File: config.mk
export PLATFORM = asap7
export DESIGN_NAME = vram_arbiter
export DESIGN_NICKNAME = d
export VERILOG_FILES = /design/src/rtl/vram_arbiter.sv
export SDC_FILE = /design/constraint.sdc
export NUM_CORES = 1
export LEC_CHECK = 0
export BUFFER_PORTS_ARGS = -buffer_cell BUFx2_ASAP7_75t_R
export CAP_MARGIN = 30
export CORE_UTILIZATION = 30
export CORNER = TC
export CTS_BUF_LIST = BUFx8_ASAP7_75t_R BUFx16f_ASAP7_75t_R
export CTS_CLUSTER_SIZE = 28
export DETAILED_ROUTE_END_ITERATION = 16
export GPL_ROUTABILITY_DRIVEN = 1
export PLACE_DENSITY = 0.61
export SLEW_MARGIN = 25
export SYNTH_ARGS = -nofsm -noshare
export SYNTH_HDL_FRONTEND = slang
export SYNTH_SLANG_ARGS = --single-unit
File: constraint.sdc
# times in ps, capacitances in fF
create_clock -name clk -period 720 [get_ports clk]
set_clock_uncertainty 15 [all_clocks]
set_input_delay 36 -clock clk [delete_from_list [all_inputs] [get_ports clk]]
set_output_delay 36 -clock clk [all_outputs]
set_load 5 [all_outputs]
File: src/rtl/vram_arbiter.sv
// Single-port VRAM arbiter: VGA scanout has absolute priority, CPU writes are posted into a
// one-entry write buffer, and CPU reads either forward from that buffer or wait for a free slot.
module vram_arbiter #(
    parameter int ADDR_W = 14,
    parameter int DATA_W = 16
) (
    input  logic              clk,
    input  logic              resetn,
    input  logic              vga_req,
    input  logic [ADDR_W-1:0] vga_addr,
    output logic              vga_valid,
    output logic [DATA_W-1:0] vga_rdata,
    input  logic              cpu_req,
    input  logic              cpu_we,
    input  logic [ADDR_W-1:0] cpu_addr,
    input  logic [DATA_W-1:0] cpu_wdata,
    output logic              cpu_ack,
    output logic [DATA_W-1:0] cpu_rdata,
    output logic [ADDR_W-1:0] ram_addr,
    output logic              ram_we,
    output logic [DATA_W-1:0] ram_wdata,
    input  logic [DATA_W-1:0] ram_rdata
);

    localparam logic [1:0] GNT_IDLE  = 2'd0;
    localparam logic [1:0] GNT_VGA   = 2'd1;
    localparam logic [1:0] GNT_WB    = 2'd2;
    localparam logic [1:0] GNT_CPURD = 2'd3;

    logic              r_wb_valid;
    logic [ADDR_W-1:0] r_wb_addr;
    logic [DATA_W-1:0] r_wb_data;
    logic              r_cpu_ack;
    logic              r_cpu_rd_ram;
    logic [DATA_W-1:0] r_cpu_rdata;
    logic              r_vga_valid;
    logic [DATA_W-1:0] r_vga_rdata;
    logic [ADDR_W-1:0] r_ram_addr;
    logic [DATA_W-1:0] r_ram_wdata;

    logic [1:0]        w_grant;
    logic              w_cpu_elig;
    logic              w_wb_hit;
    logic              w_wr_accept;
    logic              w_hit_accept;
    logic [ADDR_W-1:0] w_ram_addr;
    logic              w_ram_we;
    logic [DATA_W-1:0] w_ram_wdata;

    // The request seen during the ack cycle belongs to the next transaction, so it waits a cycle.
    assign w_cpu_elig   = cpu_req && !r_cpu_ack;
    assign w_wb_hit     = r_wb_valid && (r_wb_addr == cpu_addr);
    assign w_wr_accept  = w_cpu_elig && cpu_we && (!r_wb_valid || (w_grant == GNT_WB));
    assign w_hit_accept = w_cpu_elig && !cpu_we && w_wb_hit;

    // Slot grant: VGA, then buffer drain, then a CPU read miss.
    always_comb begin
        w_grant = GNT_IDLE;
        if (vga_req) begin
            w_grant = GNT_VGA;
        end else if (r_wb_valid) begin
            w_grant = GNT_WB;
        end else if (w_cpu_elig && !cpu_we) begin
            w_grant = GNT_CPURD;
        end else begin
            w_grant = GNT_IDLE;
        end
    end

    // RAM port drive for the granted requester; idle cycles hold the last address and data.
    always_comb begin
        w_ram_addr  = r_ram_addr;
        w_ram_we    = 1'b0;
        w_ram_wdata = r_ram_wdata;
        case (w_grant)
            GNT_VGA: begin
                w_ram_addr = vga_addr;
            end
            GNT_WB: begin
                w_ram_addr  = r_wb_addr;
                w_ram_we    = 1'b1;
                w_ram_wdata = r_wb_data;
            end
            GNT_CPURD: begin
                w_ram_addr = cpu_addr;
            end
            default: begin
                w_ram_addr  = r_ram_addr;
                w_ram_we    = 1'b0;
                w_ram_wdata = r_ram_wdata;
            end
        endcase
    end

    // Write buffer: a write accepted in a drain cycle reloads it, so the new data wins.
    always_ff @(posedge clk or negedge resetn) begin
        if (!resetn) begin
            r_wb_valid <= 1'b0;
            r_wb_addr  <= {ADDR_W{1'b0}};
            r_wb_data  <= {DATA_W{1'b0}};
        end else if (w_wr_accept) begin
            r_wb_valid <= 1'b1;
            r_wb_addr  <= cpu_addr;
            r_wb_data  <= cpu_wdata;
        end else if (w_grant == GNT_WB) begin
            r_wb_valid <= 1'b0;
        end
    end

    // CPU handshake and read data; a RAM read result is captured during its ack cycle.
    always_ff @(posedge clk or negedge resetn) begin
        if (!resetn) begin
            r_cpu_ack    <= 1'b0;
            r_cpu_rd_ram <= 1'b0;
            r_cpu_rdata  <= {DATA_W{1'b0}};
        end else begin
            r_cpu_ack    <= w_wr_accept || w_hit_accept || (w_grant == GNT_CPURD);
            r_cpu_rd_ram <= (w_grant == GNT_CPURD);
            if (w_hit_accept) begin
                r_cpu_rdata <= r_wb_data;
            end else if (r_cpu_rd_ram) begin
                r_cpu_rdata <= ram_rdata;
            end
        end
    end

    // VGA return path and held RAM port values.
    always_ff @(posedge clk or negedge resetn) begin
        if (!resetn) begin
            r_vga_valid <= 1'b0;
            r_vga_rdata <= {DATA_W{1'b0}};
            r_ram_addr  <= {ADDR_W{1'b0}};
            r_ram_wdata <= {DATA_W{1'b0}};
        end else begin
            r_vga_valid <= vga_req;
            if (r_vga_valid) begin
                r_vga_rdata <= ram_rdata;
            end
            r_ram_addr  <= w_ram_addr;
            r_ram_wdata <= w_ram_wdata;
        end
    end

    assign vga_valid = r_vga_valid;
    assign vga_rdata = r_vga_valid ? ram_rdata : r_vga_rdata;
    assign cpu_ack   = r_cpu_ack;
    assign cpu_rdata = r_cpu_rd_ram ? ram_rdata : r_cpu_rdata;
    assign ram_addr  = w_ram_addr;
    assign ram_we    = w_ram_we;
    assign ram_wdata = w_ram_wdata;

endmodule

After elaboration in Yosys (flattened, before gate mapping)
Cells that the tools add are included.

word-level totals
  bits in registers = 96
  bits of input ports = 65
  output and inout port bits = 65
  logic and storage cells = 38

cells by class
  equality and inequality tests = 4
  muxes and demuxes = 11
  reduce and logical (&&, ||, !) cells = 13

operators with widths
  operator                                        count
  2-to-1 mux 16 bit                               4
  case mux 14 bit (3 select lines)                1
  == test 14 bit                                  1
  logical AND 1 bit                               6
  2-to-1 mux 2 bit                                3
  == test 2 bit (second input constant)           2
  logical NOT 1 bit                               3
  logical OR 1 bit                                3
  2-to-1 mux 1 bit                                3
  == test 2 x 1 -> 1 bit (second input constant)  1
  nonzero test 2 bit                              1

Depth between registers and ports, before layout
Gate-level depths: netlist of run 1.

  word-level depth = 11
  depth in mapped cells = 7
  depth with buffers taken out = 5

Least setup slack after synthesis of run 1
No wires, ideal clock.

  kind = register -> register
  start point = register r_wb_addr[3]
  end point = register r_cpu_rdata[10]
  setup time = 18.9 ps
  arrival = 247.6 ps
  required time = 686.1 ps
  slack = 438.5 ps
  stages on the path, launching flop included = 7
  buffers on the path = 1
  clock period less this slack = 281.5 ps
  cells stage by stage = DFFASRHQNx1 XOR2x1 AND4x1 AND5x2 BUFx6f AND4x1 AO21x2

between the ends
  word-level cells in the longest chain between the ends = 4

ends and longest elaborated chain
  item                    line  source
  start, declared         31    logic [ADDR_W-1:0] r_wb_addr;
  start signal, assigned  99    r_wb_addr <= {ADDR_W{1'b0}};
  start signal, assigned  103   r_wb_addr <= cpu_addr;
  == test 14 bit          52    assign w_wb_hit = r_wb_valid && (r_wb_addr == cpu_addr);
  logical AND 1 bit       52
  logical AND 1 bit       54    assign w_hit_accept = w_cpu_elig && !cpu_we && w_wb_hit;
  2-to-1 mux 16 bit       119   if (w_hit_accept) begin
  end signal, assigned    115   r_cpu_rdata <= {DATA_W{1'b0}};
  end signal, assigned    120   r_cpu_rdata <= r_wb_data;
  end signal, assigned    122   r_cpu_rdata <= ram_rdata;
  end, declared           35    logic [DATA_W-1:0] r_cpu_rdata;

No other way between the ends.
A chain may end at the register's enable or synchronous reset.

Worst setup path after layout of run 1
  start point = register r_wb_valid
  end point = output ram_addr[5]

between the ends
  word-level cells in the longest chain between the ends = 4
  elaborated cells on any way between the ends = 6
  classes of those cells = eq/ne (3); mux (3)

ends and longest elaborated chain
  item                                                     line  source
  start, declared                                          30    logic r_wb_valid;
  start signal, assigned                                   98    r_wb_valid <= 1'b0;
  start signal, assigned                                   102   r_wb_valid <= 1'b1;
  start signal, assigned                                   106   r_wb_valid <= 1'b0;
  2-to-1 mux 2 bit *                                       61    end else if (r_wb_valid) begin
  2-to-1 mux 2 bit *                                       59    if (vga_req) begin
  == test 2 bit or == test 2 x 1 -> 1 bit (tied branches)  75    case (w_grant)
  case mux 14 bit (3 select lines) *                       75
  end, declared                                            19    output logic [ADDR_W-1:0] ram_addr,

Mark *: on every way between the ends. The rest lies on a longest branch, timed or not.

==> flow_summary_export.csv, run 1 <==
group,metric,value,unit
status,status,"finished with violations",
status,violations,"hold timing",
logic_synthesis,synth_warnings,1,
grt,grt_first_pass_wirelength,2420,um
sta,max_slew_margin,40.4,%
clocking,postCtsSetupBuffers,0,
layout,final.fill_count,1138,
die,ios,130,
sta,worst_slew_pin_slew,191,ps
grt,overflow,0,
logic_synthesis,synth_seq_cells,96,
place,port_buffers,129,
routing,ant_nets,0,
setup_path,cp.depth,4,
setup_path,endpoint_kind,"primary output",
setup_path,cp_slowest_stage_delay,116,ps
power,finalPower,0.000498,W
sta,min_period,422,ps
sta,final_max_slew_viol_count,0,
setup_path,criticalPathCategory,"flop to primary output",
die,start_util,30.4,%
setup_path,cp_slowest_cell,"DFFASRHQNx1",
logic_synthesis,yosys-top-cells-count,"96 x DFFASRHQNx1, 55 x INVx1, 54 x NAND2x1, 53 x OA21x2, 49 x AO21x1",
die,fp.dieArea,289,um2
setup_path,worstPathMaxFanout,19,
logic_synthesis,avgSynthCellArea,0.153,um2
clocking,path_clk_slew,21,ps
grt,grt_pass1_vias,4881,
place,gp_congestion,0.535,
die,core,222,um2
sta,rsz0062_at_grt,"false",
clocking,cts_hold_buffers,48,
logic_synthesis,synth.most_common_cell,"DFFASRHQNx1",
place,hpwlAfterDp,1160,um
job,cap_violations,0,
clocking,clkLatencyLatePin,57,ps
clocking,post_cts_resize_count,0,
routing,wl_m2,608,um
logic_synthesis,yosys.area.top_type_share,53.9,%
logic_synthesis,synth_cell_type_count,24,
setup_path,crit_buf_inv,1,
setup_path,worstPathRequired,669,ps
layout,nNetsFinal,768,
sta,hold_ws,-6.58,ps
sta,finalSetupViolations,0,
clocking,cts-buffers-inserted,9,
routing,wl_per_cell,1.92,um
die,placementRows,55,
setup_path,cp-start-kind,"flop",
logic_synthesis,synth_cells,442,
grt,grt_usage,6.68,%
routing,avgViaCountPerCell,6.09,
clocking,cts_max_path_buffers,2,
logic_synthesis,ys_seq_area_share,53.9,%
die,die_x,17.0,um
routing,drt_drc_violations_left,0,
clocking,cts_tree,"done",
logic_synthesis,synth_area,67.5,um2
routing,m3RoutedLength,752,um
logic_synthesis,synth-main-ff-cell,"DFFASRHQNx1",
layout,final_layout_size_suffix_gt1_share,39.4,%
routing,m4_length,136,um
setup_path,startpoint,"r_wb_valid",
sta,fin_crit_sh,58.6,%
setup_path,reg2reg_from,"r_wb_valid",
logic_synthesis,ys_async_sr_fraction,100,%
power,p_leak,56.3,nW
routing,routed.top_layer,"M5",
layout,multi_input_area,26.3,um2
setup_path,cp_top_family,"flip-flops",
clocking,cts.sink_count,96,
logic_synthesis,synth_area_leaders,"DFFASRHQNx1 54%, OA21x2 8.0%, NAND2x1 7.0%, AO21x1 6.4%, NOR2x1 3.8%",
routing,wl,1570,um
layout,area_growth,32.1,%
layout,diodes,0,
clocking,clockRootBuffer,"BUFx8",
sta,timing.fmax,2370,MHz
routing,drtIter0Drc,144,
worst_hold_path,hold_class,"input pin to asynchronous set/reset pin",
routing,vias,4981,
die,die_h,17.0,um
setup_path,crit_arrival,371,ps
setup_path,ff2ff_path_depth,4,
routing,dr.pass1.iters,4,
clocking,htreeDepth,3,
setup_path,path_cells,"AND3x1 -> AO221x1 -> AO21x1 -> BUFx2",
sta,hold_violations,12,
sta,setup_tns,0,ps
layout,seq_area,36.4,um2
power,power_density,5580,mW/mm2
logic_synthesis,synth_top_cell_by_area,"DFFASRHQNx1",
grt,grt_max_degree,53,
power,ir_worst_vdd,1.32,mV
kinds of logic after synthesis:
family	share of synthesized area, %
compound gates	19.8
other cells	0.0648
xor+xnor	1.75
flops	53.9
buf+inv	7.11
simple gates	17.3
worst register-to-register path, delay by kind of cell, from the launching register on:
family          cells  stage delay, ps
compound gates      1              40
flops               1             116
buf+inv             1              37
simple gates        2             108
area by class of cell:
| cell class | instances | share of cell area [%] |
|---|---|---|
| clock buffers | 10 | 1.96 |
| clock inverters | 6 | 1.14 |
| inverters | 55 | 2.70 |
| multi-input cells | 260 | 29.4 |
| flip-flops and latches | 96 | 40.8 |
| well taps | 110 | 3.60 |
| tie cells | 96 | 4.71 |
| repair buffers | 185 | 15.6 |
through the flow:
stage	worst slack (ps)	util [%]	area [um2]	std cells
after global placement	358	37.0	82.1	749
after CTS	300	40.1	89.0	816
after detailed placement	363	37.3	82.8	752
final	298	40.1	89.2	818
after floorplan	439	-	71.6	537
after global routing	284	40.1	89.2	818
cells in the final DEF, fill, tap and decap left out, drive strengths merged, types with 2 or more instances in the layout:
cell       instances
XOR2               7
AND3               5
TIEHI             96
AO21              59
AND4              17
AND5               2
AO221             14
CKINVDC            2
AOI22              2
OA21              53
NOR2              29
NAND2             54
INV               59
BUF              195
DFFASRHQN         96
OR3               14
where the power goes:
group          total (W)  internal, W  switching, W
Clock           0.000114    0.0000525     0.0000619
Sequential      0.000202     0.000181     0.0000208
Combinational   0.000182    0.0000798      0.000102
Total           0.000498     0.000313      0.000184
path summary, 6_finish.rpt:
check | to | slack [ps]
setup / recovery | ram_addr[5] | 298
hold / removal | r_ram_addr[8] | -7
setup reg to reg | r_cpu_rdata[10] | 387
hold reg to reg | r_vga_rdata[1] | 50
max in group asynchronous | r_wb_addr[0] | 533
min in group clk | r_wb_data[3] | 0.9
metal layers:
layer | global-route usage (%) | up-vias
M7 | 0 | -
M4 | 2.30 | 78
M3 | 13.2 | 288
M1 | - | 1885
M5 | 2.61 | 0
M6 | 0 | 0
M2 | 14.7 | 2730
registers in the layout, summed over array words and instances (netlist names):
| name | flops |
|---|---|
| r_wb_addr | 14 |
| r_cpu_rdata | 16 |
| r_wb_valid | 1 |
| r_ram_addr | 14 |
| r_vga_rdata | 16 |
| r_ram_wdata | 16 |
| cpu_ack | 1 |
| r_cpu_rd_ram | 1 |
| r_wb_data | 16 |
| vga_valid | 1 |
Power figures use the tool's default switching activity.
==> run 2: changes to the inputs <==
clock period = 403 ps   (was 720 ps; I/O delays follow)
==> run 2 against run 1 <==
Compared with the run above: final area up 4.6%; worst setup slack worse by 270 ps; power up 79%; worst hold slack better by 8.7 ps; critical path type unchanged; sequential share of layout area down 1.8 points; critical endpoint is now ram_addr[3]; combinational power up 85%; wire length up 4.1%; non-clock buffer count up 64; the run now ends clean.
==> flow_summary_export.csv, run 2 (synthesis gave the netlist of run 1 again) <==
group,metric,value,unit
routing,dr.pass1.iters,4,
setup_path,cp_slowest_stage_delay,73,ps
routing,avgViaCountPerCell,6.08,
die,ios,130,
power,power_density,9550,mW/mm2
die,die_h,17.0,um
sta,finalSetupViolations,0,
setup_path,path_cells,"AND3x1 -> AND3x1 -> AO221x1 -> AO21x1 -> BUFx2",
setup_path,criticalPathCategory,"flop to primary output",
layout,nNetsFinal,832,
routing,wl_per_cell,1.85,um
routing,ant_nets,0,
routing,drtIter0Drc,148,
clocking,postCtsSetupBuffers,0,
sta,final_max_slew_viol_count,0,
routing,drt_drc_violations_left,0,
grt,grt_pass1_vias,5250,
power,ir_worst_vdd,2.32,mV
sta,min_period,372,ps
job,cap_violations,0,
die,core,222,um2
place,gp_congestion,0.539,
die,fp.dieArea,289,um2
clocking,clockRootBuffer,"BUFx8",
power,finalPower,0.000891,W
layout,mostFrequentLayoutCells,"241 x BUFx2, 96 x DFFASRHQNx1, 96 x TIEHIx1",
setup_path,endpoint_kind,"primary output",
power,p_leak,59.8,nW
sta,setup_tns,0,ps
layout,diodes,0,
worst_hold_path,hold_class,"input pin to flop",
sta,max_slew_margin,33.6,%
setup_path,crit_arrival,337,ps
clocking,clkLatencyLatePin,56,ps
setup_path,cp-start-kind,"flop",
die,die_x,17.0,um
setup_path,path_common_cell,"AND3x1",
status,status,"completed",
die,start_util,30.4,%
power,seqPwrFrac,40.3,%
grt,grt_max_degree,51,
setup_path,regToRegSetupSlack,79,ps
setup_path,worstPathMaxFanout,16,
routing,vias,5365,
sta,fin_crit_sh,92.3,%
clocking,htreeDepth,3,
power,p_switching,0.000331,W
place,port_buffers,129,
grt,grt_first_pass_wirelength,2600,um
grt,overflow,0,
layout,layout_commonest_cell,"BUFx2",
power,p_int,0.000560,W
routing,wl,1640,um
clocking,cts_tree,"done",
layout,final_layout_size_suffix_gt1_share,44.4,%
sta,rsz0062_at_grt,"false",
grt,grt_usage,7.01,%
sta,worst_slew_pin_slew,212,ps
layout,area_growth,38.3,%
setup_path,cp_slowest_cell,"AND3x1",
sta,timing.fmax,2690,MHz
die,placementRows,55,
place,hpwlAfterDp,1170,um
setup_path,worstPathRequired,368,ps
clocking,cts_max_path_buffers,2,
power,p_sw_share,37.2,%
power,p_comb_share,37.8,%
clocking,cts-buffers-inserted,9,
clocking,cts.sink_count,96,
layout,final.fill_count,1072,
clocking,path_clk_slew,21,ps
sta,hold_violations,0,
power,pwr-share-clk,21.9,%
## run 2: changes by cell type in the layout (fill, tap and decap cells not counted), sizes merged
cell and delta:
INV +2, CKINVDC -1, BUF +63
## run 2: final cells by class
cell class | count | area (um2) | share of cell area (%)
timing repair buffer | 249 | 18.4 | 19.7
tie | 96 | 4.20 | 4.50
multi-input combinational | 260 | 26.3 | 28.1
clock inverter | 7 | 0.889 | 0.953
clock buffer | 9 | 1.57 | 1.69
sequential | 96 | 36.4 | 39.0
inverter | 55 | 2.41 | 2.58
tap | 110 | 3.21 | 3.44
## run 2: power groups by stage
stage               combinational, W  sequential (W)  clock [W]
floorplan                   0.000241        0.000362          0
global placement            0.000317        0.000366          0
detailed placement          0.000319        0.000366          0
CTS                         0.000339        0.000360   0.000198
global route                0.000352        0.000363   0.000207
finish                      0.000336        0.000359   0.000195
## run 2: worst paths after layout
| check | start | endpoint | cells after the start |
|---|---|---|---|
| worst max-delay path | cpu_ack | ram_addr[3] | 5 |
| worst min-delay path | cpu_wdata[11] | r_wb_data[11] | 4 |
| worst max register to register | r_wb_addr[9] | r_cpu_rdata[5] | 5 |
| worst min register to register | r_vga_rdata[9] | r_vga_rdata[9] | 2 |
| max in group asynchronous | resetn | r_vga_rdata[7] | 5 |
| min in group asynchronous | resetn | r_wb_data[1] | 5 |
## run 2: routing by layer
metal | up-vias | track usage (%) | routed length (um)
M7 | - | 0 | 0
M6 | 0 | 0 | 0
M5 | 0 | 2.12 | 63
M4 | 85 | 2.45 | 150
M3 | 341 | 14.0 | 797
M2 | 2925 | 15.8 | 625
M1 | 2014 | - | -
## run 2: what timing repair did
action,4_1_cts,5_1_grt
hold buffers,113,0
resized for setup,0,0
endpoints found under the hold margin,124,0
endpoints found under the setup margin,0,0
## run 2: metrics by stage
| step | util [%] | cells | setup WS (ps) | hold slack (ps) | cell area [um2] |
|---|---|---|---|---|---|
| 3_5_place_dp | 37.2 | 753 | 81.3 | 30.3 | 82.6 |
| 5_1_grt | 42.0 | 882 | 17.3 | 0.470 | 93.3 |
| 6_report | 42.0 | 882 | 31.1 | 2.17 | 93.3 |
| 3_3_place_gp | 37.2 | 753 | 87.4 | 30.0 | 82.6 |
| 4_1_cts | 42.0 | 882 | 31.9 | 0.103 | 93.3 |
| 2_1_floorplan | - | 537 | 122 | -16.0 | 71.6 |
## run 2: worst max-delay path: cells and delay by family (launching register included)
kind / cells / cell delay (ps)
compound gates: 2 / 68
simple gates: 2 / 109
buf+inv: 1 / 30
flops: 1 / 68
